===== src/rtl/stage_wb_pipe.sv =====
// MEM/WB pipeline register with RV32I load extraction, write-back source
// selection and a retired-instruction counter. Every output is a register.
module stage_wb_pipe #(
    parameter int unsigned REG_WIDTH      = 32,
    parameter int unsigned REG_ADDR_WIDTH = 5,
    parameter int unsigned CNT_WIDTH      = 32
) (
    input  logic                      clk,
    input  logic                      reset_n,
    input  logic                      EX_MEM_valid,
    input  logic                      EX_MEM_reg_write_en,
    input  logic [REG_ADDR_WIDTH-1:0] EX_MEM_rd,
    input  logic [1:0]                EX_MEM_wb_sel,
    input  logic [2:0]                EX_MEM_load_type,
    input  logic [REG_WIDTH-1:0]      EX_MEM_alu_out,
    input  logic [REG_WIDTH-1:0]      EX_MEM_pc_plus4,
    input  logic [REG_WIDTH-1:0]      DMEM_data_out,
    input  logic                      stall,
    input  logic                      flush,
    output logic                      MEM_WB_valid,
    output logic                      MEM_WB_reg_write_en,
    output logic [REG_ADDR_WIDTH-1:0] MEM_WB_rd,
    output logic [REG_WIDTH-1:0]      MEM_WB_wb_data,
    output logic                      MEM_WB_misalign,
    output logic [CNT_WIDTH-1:0]      MEM_WB_instret
);

    typedef enum logic [1:0] {
        WB_ALU  = 2'b00,
        WB_LOAD = 2'b01,
        WB_PC4  = 2'b10
    } wb_sel_e;

    typedef enum logic [2:0] {
        LD_B  = 3'b000,
        LD_H  = 3'b001,
        LD_W  = 3'b010,
        LD_BU = 3'b100,
        LD_HU = 3'b101
    } load_type_e;

    logic [1:0]           offset;
    logic [7:0]           byte_sel;
    logic [15:0]          half_sel;
    logic [REG_WIDTH-1:0] load_data;
    logic                 load_misaligned;
    logic [REG_WIDTH-1:0] wb_data_next;
    logic                 misalign_next;
    logic                 reg_write_next;
    logic                 retire;

    assign offset = EX_MEM_alu_out[1:0];

    // Little-endian lane selection and extension of the DMEM read word.
    always_comb begin
        byte_sel        = DMEM_data_out[7:0];
        half_sel        = offset[1] ? DMEM_data_out[31:16] : DMEM_data_out[15:0];
        load_data       = DMEM_data_out;
        load_misaligned = (offset != 2'b00);
        case (offset)
            2'd1:    byte_sel = DMEM_data_out[15:8];
            2'd2:    byte_sel = DMEM_data_out[23:16];
            2'd3:    byte_sel = DMEM_data_out[31:24];
            default: byte_sel = DMEM_data_out[7:0];
        endcase
        case (EX_MEM_load_type)
            LD_B: begin
                load_data       = {{(REG_WIDTH-8){byte_sel[7]}}, byte_sel};
                load_misaligned = 1'b0;
            end
            LD_BU: begin
                load_data       = {{(REG_WIDTH-8){1'b0}}, byte_sel};
                load_misaligned = 1'b0;
            end
            LD_H: begin
                load_data       = {{(REG_WIDTH-16){half_sel[15]}}, half_sel};
                load_misaligned = offset[0];
            end
            LD_HU: begin
                load_data       = {{(REG_WIDTH-16){1'b0}}, half_sel};
                load_misaligned = offset[0];
            end
            default: begin
                load_data       = DMEM_data_out;
                load_misaligned = (offset != 2'b00);
            end
        endcase
    end

    // Write-back source mux and the qualified control bits for the next entry.
    always_comb begin
        case (EX_MEM_wb_sel)
            WB_LOAD: wb_data_next = load_data;
            WB_PC4:  wb_data_next = EX_MEM_pc_plus4;
            default: wb_data_next = EX_MEM_alu_out;
        endcase
        misalign_next  = EX_MEM_valid && (EX_MEM_wb_sel == WB_LOAD) && load_misaligned;
        reg_write_next = EX_MEM_valid && EX_MEM_reg_write_en &&
                         (EX_MEM_rd != '0) && !misalign_next;
        retire         = EX_MEM_valid && !misalign_next;
    end

    // Pipeline register: flush bubbles the control bits, stall holds everything.
    always_ff @(posedge clk or negedge reset_n) begin
        if (!reset_n) begin
            MEM_WB_valid        <= 1'b0;
            MEM_WB_reg_write_en <= 1'b0;
            MEM_WB_rd           <= '0;
            MEM_WB_wb_data      <= '0;
            MEM_WB_misalign     <= 1'b0;
            MEM_WB_instret      <= '0;
        end else if (flush) begin
            MEM_WB_valid        <= 1'b0;
            MEM_WB_reg_write_en <= 1'b0;
            MEM_WB_misalign     <= 1'b0;
        end else if (!stall) begin
            MEM_WB_valid        <= EX_MEM_valid;
            MEM_WB_reg_write_en <= reg_write_next;
            MEM_WB_rd           <= EX_MEM_rd;
            MEM_WB_wb_data      <= wb_data_next;
            MEM_WB_misalign     <= misalign_next;
            MEM_WB_instret      <= MEM_WB_instret + CNT_WIDTH'(retire);
        end
    end

endmodule


===== config.mk =====
export PLATFORM = asap7
export DESIGN_NAME = stage_wb_pipe
export DESIGN_NICKNAME = d
export VERILOG_FILES = /design/src/rtl/stage_wb_pipe.sv
export SDC_FILE = /design/constraint.sdc
export NUM_CORES = 1
export LEC_CHECK = 0
export ABC_AREA = 1
export CORE_MARGIN = 1.2
export CORE_UTILIZATION = 65
export CORNER = BC
export DETAILED_ROUTE_END_ITERATION = 7
export DONT_BUFFER_PORTS = 1
export PLACE_DENSITY = 0.83
export SLEW_MARGIN = 15
export SYNTH_ARGS = -nofsm -noshare
export SYNTH_HDL_FRONTEND = slang
export SYNTH_SLANG_ARGS = --single-unit

===== constraint.sdc =====
# times in ps, capacitances in fF
create_clock -name clk -period 316 [get_ports clk]
set_input_delay 0 -clock clk [delete_from_list [all_inputs] [get_ports clk]]
set_output_delay 0 -clock clk [all_outputs]
set_load 2 [all_outputs]

==> out/qor.yml, run 1 <==
status: "finished clean"
min_period_ps: 245
worstPathMaxFanout: 36
initial_core_util: 0.669
cts_max_level: 3
cts_setup_buffers: 0
syn2layout_area_growth_pct: 34.8
multiInputGateArea_um2: 45.2
totalWireLength_mm: 3.00
maxCapViolCount: 0
path_class: "in -> reg"
grt_pass1_wl_mm: 3.36
rows: 40
avgSynthCellArea_um2: 0.133
die_area_um2: 181
drc: 0
pwr-share-clk: 0.253
cellPowerDensity_nw_per_um2: 9990
nNetsFinal: 1072
r2r-start: "MEM_WB_instret[5]$_DFFE_PN0P_"
finalCritPeriodShare: 0.774
synthCells: 599
tns_ps: 0
clockBufferDepth: 2
yosysWarnings: 1
clk_pin_slew_ps: 21
grt_use_total: 0.148
combinationalPowerShare: 0.412
global_route.usage.m2: 0.277
r2r_cells: 7
boundaryPins: 184
holdPathEnd: "MEM_WB_wb_data[19]$_DFFE_PN0P_"
via_per_inst: 7.78
fmax_ghz: 4.09
dp_slack_ps: 113
layout_setup_ws_ps: 71.3
cts_root_buf: "BUFx4"
overflow: 0
die_height_um: 13.5
crit_path_cell_trace: "BUFx2 -> NOR2x2 -> BUFx6f -> INVx1 -> BUFx3 -> AOI221x1 -> BUFx2 -> BUFx2 -> BUFx2 -> AOI21x1 -> BUFx2 -> BUFx2 -> BUFx2"
layout.area.seq_um2: 27.3
vias: 8133
dpl.hpwl_mm: 1.46
numPortBuffers: 0
dr.pass1.iters: 4
cts_buffers: 9
grt_pass1_vias: 6341
coreArea_um2: 119
drive_gt1_frac: 0.426
synthTopCellsByArea: "DFFASRHQNx1, NOR2x1, AOI221x1"
yosysMostFrequentCell: "INVx1"
place_congestion: 0.553
use_m3: 0.310
synth_top_area_share: 0.343
hold_viol_final: 0
whs_path_depth: 6
die_width_um: 13.5
slowest_delay_ps: 35
grt-busiest-layer: "M3"
cp_common_cell: "BUFx2"
swShare: 0.404
synth_cell_types: 34
r2r_slack_ps: 102
m2_length_um: 699
grt_max_degree: 73
worst_pin_slew_ps: 131
ys.flop_type: "DFFASRHQNx1"
crit_buf_inv: 10
antenna_left: 0
r2r-end: "MEM_WB_instret[17]$_DFFE_PN0P_"
wl_m3_mm: 1.46
p_leak_nw: 53.4
critPathArrivalTime_ps: 279
end_kind: "flip-flop"
cts_tree: "done"
synth_seq_cells: 72
dr.first_iter.drc_count: 213
crit_slowest_cell: "BUFx3"
m4WireLength_um: 552
yosys.area.top_type: "DFFASRHQNx1"
netlist_area_um2: 79.6
max-vdd-ir-drop_v: 0.00665
hold_path_class: "in -> reg"
min_from: "DMEM_data_out[19]"
power.share.sequential: 0.335
required_ps: 350
cp-start-kind: "input pin"
grtUsagem4: 0.0696
grt_setup_unrepaired: "false"
fillers: 324
wl_per_cell_um: 2.87
finClkSkew_ps: 4.29
p_switching_uw: 433
clk_latency_ps: 50
crit_family: "buffers and inverters"
slew_headroom: 0.591
async_flop_share: 1.00
drv_slew: 0
yosysSeqAreaShare: 0.343
synth.top_cells.by_count: "INVx1, NOR2x1, DFFASRHQNx1, NAND2x1, AOI21x1"
setup_viol: 0
numClockSinks: 72
p_int_uw: 638
insertedDiodeCount: 0
## cells in the final DEF (no fill, tap or decap), types with 13 or more instances in the layout
cell type / instances
AND2x2: 33
AND3x1: 14
AO21x1: 13
AOI21x1: 39
AOI221x1: 30
BUFx2: 297
DFFASRHQNx1: 72
INVx1: 100
NAND2x1: 46
NOR2x1: 83
OAI21x1: 30
TIEHIx1: 72
XOR2x2: 24
## area by class of cell
class / count / area share
Clock buffer: 11 / 0.0129
Clock inverter: 5 / 0.00421
Inverter: 104 / 0.0434
Multi-Input combinational cell: 396 / 0.421
Sequential cell: 72 / 0.254
Tap cell: 80 / 0.0217
Tie cell: 72 / 0.0294
Timing Repair Buffer: 305 / 0.213
## how the worst max path moves through the flow
| stage | startpoint | endpoint | slack [ps] | cells after the start |
|---|---|---|---|---|
| global placement | MEM_WB_instret[5]$_DFFE_PN0P_ | MEM_WB_instret[17]$_DFFE_PN0P_ | 120 | 7 |
| floorplan | MEM_WB_instret[5]$_DFFE_PN0P_ | MEM_WB_instret[17]$_DFFE_PN0P_ | 127 | 7 |
| global route | flush | MEM_WB_wb_data[29]$_DFFE_PN0P_ | 71 | 13 |
| CTS | flush | MEM_WB_wb_data[5]$_DFFE_PN0P_ | 103 | 13 |
| finish | flush | MEM_WB_wb_data[29]$_DFFE_PN0P_ | 71 | 13 |
| detailed placement | MEM_WB_instret[5]$_DFFE_PN0P_ | MEM_WB_instret[17]$_DFFE_PN0P_ | 113 | 7 |
## worst register-to-register path, stage by stage, from the launching register on
cell and delay (ps):
DFFASRHQNx1 55, NOR2x1 20, NAND2x1 22, NOR2x1 18, AND2x2 21, NAND3x1 22
NOR3x1 18, XOR2x2 27
## stage by stage
step	area (µm²)	total power [mW]	util	hold WS, ps	cells
final	107	1.07	0.902	1.64	1045
after global routing	107	1.09	0.902	2.59	1045
after CTS	96.2	0.951	0.809	-24.7	899
after detailed placement	83.2	0.622	0.699	-9.04	730
after global placement	83.2	0.616	0.699	-9.05	730
after floorplan	82.7	0.604	-	-16.9	670
## routing by layer
layer,vias to the layer above,share of wire
M1,2619,-
M2,4064,0.23
M3,1182,0.48
M4,256,0.18
M5,12,0.095
M6,0,0.0040
M7,-,0
## flip-flops by register name, indices dropped and copies added, names as in the netlist
| register | flops |
|---|---|
| MEM_WB_reg_write_en | 1 |
| MEM_WB_wb_data | 32 |
| MEM_WB_instret | 32 |
| MEM_WB_misalign | 1 |
| MEM_WB_rd | 5 |
| MEM_WB_valid | 1 |
## repair_timing
| action | in CTS | in global routing |
|---|---|---|
| hold endpoints to repair | 120 | 74 |
| hold buffers | 153 | 144 |
| gates resized for setup | 0 | 0 |
## kinds of logic (layout without fill, tap and decap cells)
logic type	Yosys count	after routing	share of synthesized area
flops	72	72	0.343
other cells	1	72	0.000550
buf+inv	130	425	0.0894
xor+xnor	24	24	0.0484
simple gates	228	228	0.279
compound gates	144	144	0.240
## power by group through the flow
stage / registers [mW] / logic (mW) / clock network [mW]
after floorplan: 0.357 / 0.246 / 0
after global placement: 0.359 / 0.258 / 0
after detailed placement: 0.360 / 0.262 / 0
after CTS: 0.353 / 0.338 / 0.260
after global routing: 0.360 / 0.452 / 0.276
final: 0.359 / 0.441 / 0.271
No activity file was read; power rests on OpenSTA's default activity.
==> run 2, diff against run 1 <==
ABC_AREA = 0   (was 1)
CORE_UTILIZATION = 64   (was 65)
PLACE_DENSITY = 0.81   (was 0.83)
clock period = 230 ps   (was 316 ps; I/O delays follow)
==> out/qor.yml, run 2 <==
post_dp_cell_area_um2: 78.8  # was 83.2 µm²
synth_seq_cells: 72  # unchanged
clk_latency_ps: 49  # was 50 ps
finClkSkew_ps: 2.87  # was 4.29 ps
final_cell_mix: "BUFx2, INVx1, DFFASRHQNx1, TIEHIx1, AND2x2"  # was BUFx2, INVx1, NOR2x1, DFFASRHQNx1, TIEHIx1
dpl.hpwl_mm: 1.38  # was 1.46 mm
design_area_um2: 94.8  # was 107 µm²
hold_viol_final: 0  # unchanged
cts_max_level: 3  # unchanged
fillers: 458  # was 324
grt_max_degree: 73  # unchanged
nNetsFinal: 927  # was 1072
ys.flop_type: "DFFASRHQNx1"  # unchanged
boundaryPins: 184  # unchanged
synth_top_area_share: 0.364  # was 0.343
finalCritPeriodShare: 0.965
wl_m3_mm: 1.01  # was 1.46 mm
tns_ps: 0  # unchanged
m4WireLength_um: 384  # was 552 µm
cts-resized-gates: 0  # unchanged
multiInputGateArea_um2: 40.8  # was 45.2 µm²
coreArea_um2: 113  # was 119 µm²
cts_tree: "done"  # unchanged
synth_cell_types: 33  # was 34
critPathArrivalTime_ps: 257  # was 279 ps
end_kind: "flip-flop"  # unchanged
slew_headroom: 0.208  # was 0.591
insertedDiodeCount: 0  # unchanged
path_class: "reg -> reg"  # was in -> reg
grt_pass1_vias: 5982  # was 6341
required_ps: 265  # was 350 ps
dr.pass1.iters: 5  # was 4
yosysWarnings: 1  # unchanged
grt_use_total: 0.136  # was 0.148
overflow: 0  # unchanged
clockBufferDepth: 2  # unchanged
numClockSinks: 72  # unchanged
cp_common_cell: "OR5x1"  # was BUFx2
status: "finished clean"  # unchanged
avgSynthCellArea_um2: 0.134  # was 0.133 µm²
netlist_area_um2: 74.9  # was 79.6 µm²
crit_slowest_cell: "DFFASRHQNx1"  # was BUFx3
m2_length_um: 633  # was 699 µm
synthTopCellsByArea: "DFFASRHQNx1, AND2x2, AO221x1"  # was DFFASRHQNx1, NOR2x1, AOI221x1
die_height_um: 13.2  # was 13.5 µm
dr.first_iter.drc_count: 206  # was 213
min_from: "EX_MEM_rd[3]"  # was DMEM_data_out[19]
yosys.area.top_type: "DFFASRHQNx1"  # unchanged
hold_path_class: "in -> reg"  # unchanged
async_flop_share: 1.00  # unchanged
vias: 6928  # was 8133
yosysSeqAreaShare: 0.364  # was 0.343
r2r-start: "MEM_WB_instret[3]$_DFFE_PN0P_"  # was MEM_WB_instret[5]$_DFFE_PN0P_
totalWireLength_mm: 2.18  # was 3.00 mm
maxCapViolCount: 0  # unchanged
die_width_um: 13.2  # was 13.5 µm
utilization: 0.837  # was 0.902
yosysMostFrequentCell: "INVx1"  # unchanged
top_layer: "M7"  # was M6
worst_pin_slew_ps: 253  # was 131 ps
cellPowerDensity_nw_per_um2: 13900  # was 9990 nW/µm²
max-vdd-ir-drop_v: 0.00720  # was 0.00665 V
cts_buffers: 9  # unchanged
drive_gt1_frac: 0.470  # was 0.426
grt_pass1_wl_mm: 3.08  # was 3.36 mm
cp-start-kind: "flip-flop"  # was input pin
layout_commonest_cell: "BUFx2"  # unchanged
initial_core_util: 0.662  # was 0.669
min_period_ps: 222
antenna_left: 0  # unchanged
startpoint: "MEM_WB_instret[3]$_DFFE_PN0P_"  # was flush
via_per_inst: 7.71  # was 7.78
power.total_mw: 1.32  # was 1.07 mW
rows: 39  # was 40
grt_setup_unrepaired: "false"  # unchanged
wl_per_cell_um: 2.43  # was 2.87 µm
layout.area.seq_um2: 27.3  # unchanged
synthCells: 558  # was 599
setup_viol: 0  # unchanged
crit_path_cell_trace: "OR4x2 -> OR5x1 -> OR4x1 -> OR5x1 -> XNOR2x1"  # was BUFx2 -> NOR2x2 -> BUFx6f -> INVx1 -> BUFx3 -> AOI221x1 -> BUFx2 -> BUFx2 -> BUFx2 -> AOI21x1 -> BUFx2 -> BUFx2 -> BUFx2
slowest_delay_ps: 48  # was 35 ps
worstPathMaxFanout: 5  # was 36
syn2layout_area_growth_pct: 26.5  # was 34.8%
synth.top_cells.by_count: "INVx1, DFFASRHQNx1, AND2x2, AO21x1, AO221x1"  # was INVx1, NOR2x1, DFFASRHQNx1, NAND2x1, AOI21x1
numPortBuffers: 0  # unchanged
die_area_um2: 175  # was 181 µm²
cts_root_buf: "BUFx4"  # unchanged
drv_slew: 0  # unchanged
place_congestion: 0.624  # was 0.553
whs_ps: 1.95  # was 1.64 ps
drc: 0  # unchanged
fmax_ghz: 4.50
p_leak_nw: 48.6  # was 53.4 nW
clk_pin_slew_ps: 18  # was 21 ps
reg_top3: "MEM_WB_instret: 32 flops, MEM_WB_wb_data: 32 flops, MEM_WB_rd: 5 flops"  # unchanged
==> run 2: changes by cell type in the layout (fill, tap and decap cells not counted), moves of 25 or more <==
cell | previous run | this run
AND2x2 | 33 | 71
AO21x1 | 13 | 44
AO221x1 | 2 | 42
AOI21x1 | 39 | 0
AOI221x1 | 30 | 5
BUFx2 | 297 | 199
NAND2x1 | 46 | 4
NOR2x1 | 83 | 6
OA22x2 | 2 | 27
==> run 2: metal layers <==
layer	up-vias	global-route usage
M1	2399	-
M2	3528	0.300
M3	829	0.250
M4	162	0.0605
M5	6	0.0636
M6	4	0
M7	-	0
==> run 2: worst max-delay path, delay by kind of cell (launching register included) <==
kind,cells,cell delay (ps)
XOR/XNOR,1,11
flip-flops,1,48
AND/OR/NAND/NOR,4,149
==> run 2: path summary, 6_finish.rpt <==
check / slack, ps / to / cells past startpoint
max: 8 / MEM_WB_instret[29]$_DFFE_PN0P_ / 5
max in group asynchronous: 166 / MEM_WB_wb_data[0]$_DFFE_PN0P_ / 2
max reg2reg: 8 / MEM_WB_instret[29]$_DFFE_PN0P_ / 5
min reg2reg: 47 / MEM_WB_instret[31]$_DFFE_PN0P_ / 2
min in group asynchronous: 4 / MEM_WB_instret[31]$_DFFE_PN0P_ / 2
min: 2 / MEM_WB_rd[3]$_DFFE_PN0P_ / 5
==> run 2: timing repair <==
item	4_1_cts	5_1_grt
hold buffers	144	53
hold endpoints to repair	113	37
setup buffers	0	0
==> run 2: power breakdown <==
| group | leakage (nW) | switching [mW] | total, mW | internal [mW] |
|---|---|---|---|---|
| clock network | 1.24 | 0.179 | 0.323 | 0.144 |
| logic | 39.1 | 0.248 | 0.503 | 0.255 |
| registers | 8.21 | 0.0364 | 0.491 | 0.455 |
==> run 2: area by class of cell <==
cell class                 count  share of cell area
tie                           72              0.0332
sequential                    72               0.288
inverter                      90              0.0415
multi-input combinational    358               0.431
timing repair buffer         212               0.165
tap                           78              0.0240
clock buffer                  12              0.0137
clock inverter                 4             0.00354
==> run 2: cells by family (layout without fill, tap and decap cells) <==
family / after synthesis / count (layout) / share of synthesized area
compound gates: 174 / 174 / 0.288
xor+xnor: 30 / 30 / 0.0674
buf+inv: 127 / 318 / 0.0903
flops: 72 / 72 / 0.364
other cells: 1 / 72 / 0.000584
simple gates: 154 / 154 / 0.190
==> run 2: metrics by stage <==
step / cells / worst slack (ps)
after floorplan: 629 / 7.56
after global placement: 685 / 16.4
after detailed placement: 685 / 12.4
after CTS: 845 / 10.3
after global routing: 898 / 2.99
final: 898 / 7.96
==> run 3, diff against run 2 <==
CORE_MARGIN = unset   (was 1.2)
RECOVER_POWER = 25   (was unset)
==> out/qor.yml, run 3 (same netlist as run 2, synthesis figures left out) <==
violations: "negative hold slack"
boundaryPins: 184  # unchanged
dr.pass1.iters: 5  # unchanged
die_height_um: 12.8  # was 13.2 µm
swShare: 0.352  # about the same
grt_pass1_vias: 6073  # was 5982
drive_gt1_frac: 0.466  # was 0.470
crit_family: "simple AND/OR/NAND/NOR gates"  # unchanged
cts_root_buf: "BUFx4"  # unchanged
vias: 6908  # was 6928
cts_tree: "done"  # unchanged
die_area_um2: 164  # was 175 µm²
hold_viol_final: 2  # was 0
end_kind: "flip-flop"  # unchanged
grt_setup_unrepaired: "false"  # unchanged
numPortBuffers: 0  # unchanged
p_leak_nw: 48.3  # was 48.6 nW
p_int_uw: 865  # was 854 µW
r2r-end: "MEM_WB_instret[25]$_DFFE_PN0P_"  # was MEM_WB_instret[29]$_DFFE_PN0P_
cp-start-kind: "flip-flop"  # unchanged
via_per_inst: 7.74  # was 7.71
rows: 39  # unchanged
nNetsFinal: 921  # was 927
r2r_cells: 5  # unchanged
final_cells: 892  # was 898
finClkSkew_ps: 3.26  # was 2.87 ps
grt_pass1_wl_mm: 3.08  # about the same
totalWireLength_mm: 2.12  # was 2.18 mm
min_period_ps: 224  # was 222 ps
layout_commonest_cell: "BUFx2"  # unchanged
insertedDiodeCount: 0  # unchanged
r2r_slack_ps: 6  # was 8 ps
setup_viol: 0  # unchanged
die_width_um: 12.8  # was 13.2 µm
reg_top3: "MEM_WB_instret: 32 flops, MEM_WB_wb_data: 32 flops, MEM_WB_rd: 5 flops"  # unchanged
initial_core_util: 0.662  # unchanged
cts_buffers: 9  # unchanged
numClockSinks: 72  # unchanged
power.share.sequential: 0.368  # was 0.373
crit_buf_inv: 0  # unchanged
finalCritPeriodShare: 0.973  # was 0.965
place_congestion: 0.604  # was 0.624
coreArea_um2: 113  # unchanged
crit_path_cell_trace: "OR4x1 -> OR5x1 -> OR4x1 -> OR5x1 -> XNOR2x1"  # was OR4x2 -> OR5x1 -> OR4x1 -> OR5x1 -> XNOR2x1
layout_setup_ws_ps: 6.21  # was 7.96 ps
r2r-start: "MEM_WB_instret[6]$_DFFE_PN0P_"  # was MEM_WB_instret[3]$_DFFE_PN0P_
max-vdd-ir-drop_v: 0.00669  # was 0.00720 V
maxCapViolCount: 0  # unchanged
whs_ps: -2.68  # was 1.95 ps
combinationalPowerShare: 0.372  # was 0.382
dpl.hpwl_mm: 1.38  # about the same
p_switching_uw: 469  # was 463 µW
syn2layout_area_growth_pct: 26.1  # was 26.5%
pwr-share-clk: 0.260  # was 0.245
dp_cells: 684  # was 685
critPathArrivalTime_ps: 257  # about the same
drv_slew: 0  # unchanged
clockBufferDepth: 2  # unchanged
grt_max_degree: 73  # unchanged
tns_ps: 0  # unchanged
drc: 0  # unchanged
clk_pin_slew_ps: 19  # was 18 ps
wl_per_cell_um: 2.38  # was 2.43 µm
cts_max_level: 3  # unchanged
dp_slack_ps: 12.3  # was 12.4 ps
overflow: 0  # unchanged
fmax_ghz: 4.47  # was 4.50 GHz
cellPowerDensity_nw_per_um2: 14100  # was 13900 nW/µm²
grt_use_total: 0.146  # was 0.136
path_class: "reg -> reg"  # unchanged
final_cell_mix: "BUFx2, INVx1, DFFASRHQNx1, TIEHIx1, AND2x2"  # unchanged
worstPathMaxFanout: 5  # unchanged
status: "finished with violations"  # was finished clean
crit_slowest_cell: "DFFASRHQNx1"  # unchanged
worst_pin_slew_ps: 251  # was 253 ps
antenna_left: 0  # unchanged
cts-resized-gates: 0  # unchanged
clk_latency_ps: 48  # was 49 ps
dr.first_iter.drc_count: 312  # was 206
required_ps: 264  # was 265 ps
slowest_delay_ps: 52  # was 48 ps
hold_path_class: "in -> async"  # was in -> reg
slew_headroom: 0.217  # was 0.208
[run 3: repair_timing]
| action | 4_1_cts | 5_1_grt |
|---|---|---|
| hold buffers | 141 | 51 |
| setup buffers | 0 | 0 |
| hold endpoints to repair | 113 | 32 |
[run 3: through the flow]
stage / util / power (mW) / cell area [µm²]
floorplan: - / 0.831 / 78.0
global placement: 0.695 / 0.857 / 78.7
detailed placement: 0.695 / 0.863 / 78.7
CTS: 0.802 / 1.30 / 90.7
global route: 0.835 / 1.37 / 94.5
finish: 0.835 / 1.33 / 94.5
[run 3: cell type report]
| class | instances | area, µm² |
|---|---|---|
| multi-input cells | 358 | 40.8 |
| flip-flops and latches | 72 | 27.3 |
| fillers | 503 | 18.7 |
| repair buffers | 206 | 15.2 |
| inverters | 90 | 3.94 |
| tie cells | 72 | 3.15 |
| well taps | 78 | 2.27 |
| clock buffers | 11 | 1.33 |
| clock inverters | 5 | 0.467 |
[run 3: per-layer routing]
metal	track usage	wire length [µm]	vias to the layer above
M1	-	-	2387
M2	0.313	573	3524
M3	0.280	1000	835
M4	0.0617	377	157
M5	0.0675	162	5
M6	0	4	0
M7	0	0	-
[run 3: power by group through the flow]
| stage | logic, mW | registers [mW] | clock network, mW |
|---|---|---|---|
| after floorplan | 0.327 | 0.504 | 0 |
| after global placement | 0.359 | 0.498 | 0 |
| after detailed placement | 0.363 | 0.500 | 0 |
| after CTS | 0.465 | 0.490 | 0.347 |
| after global routing | 0.515 | 0.494 | 0.361 |
| final | 0.497 | 0.491 | 0.346 |
[run 3: worst max path at each step]
stage / startpoint / endpoint / cells past startpoint
2_1_floorplan: MEM_WB_instret[2]$_DFFE_PN0P_ / MEM_WB_instret[17]$_DFFE_PN0P_ / 5
3_3_place_gp: MEM_WB_instret[6]$_DFFE_PN0P_ / MEM_WB_instret[29]$_DFFE_PN0P_ / 5
3_5_place_dp: MEM_WB_instret[6]$_DFFE_PN0P_ / MEM_WB_instret[25]$_DFFE_PN0P_ / 5
4_1_cts: MEM_WB_instret[6]$_DFFE_PN0P_ / MEM_WB_instret[25]$_DFFE_PN0P_ / 5
5_1_grt: MEM_WB_instret[6]$_DFFE_PN0P_ / MEM_WB_instret[25]$_DFFE_PN0P_ / 5
6_report: MEM_WB_instret[6]$_DFFE_PN0P_ / MEM_WB_instret[25]$_DFFE_PN0P_ / 5
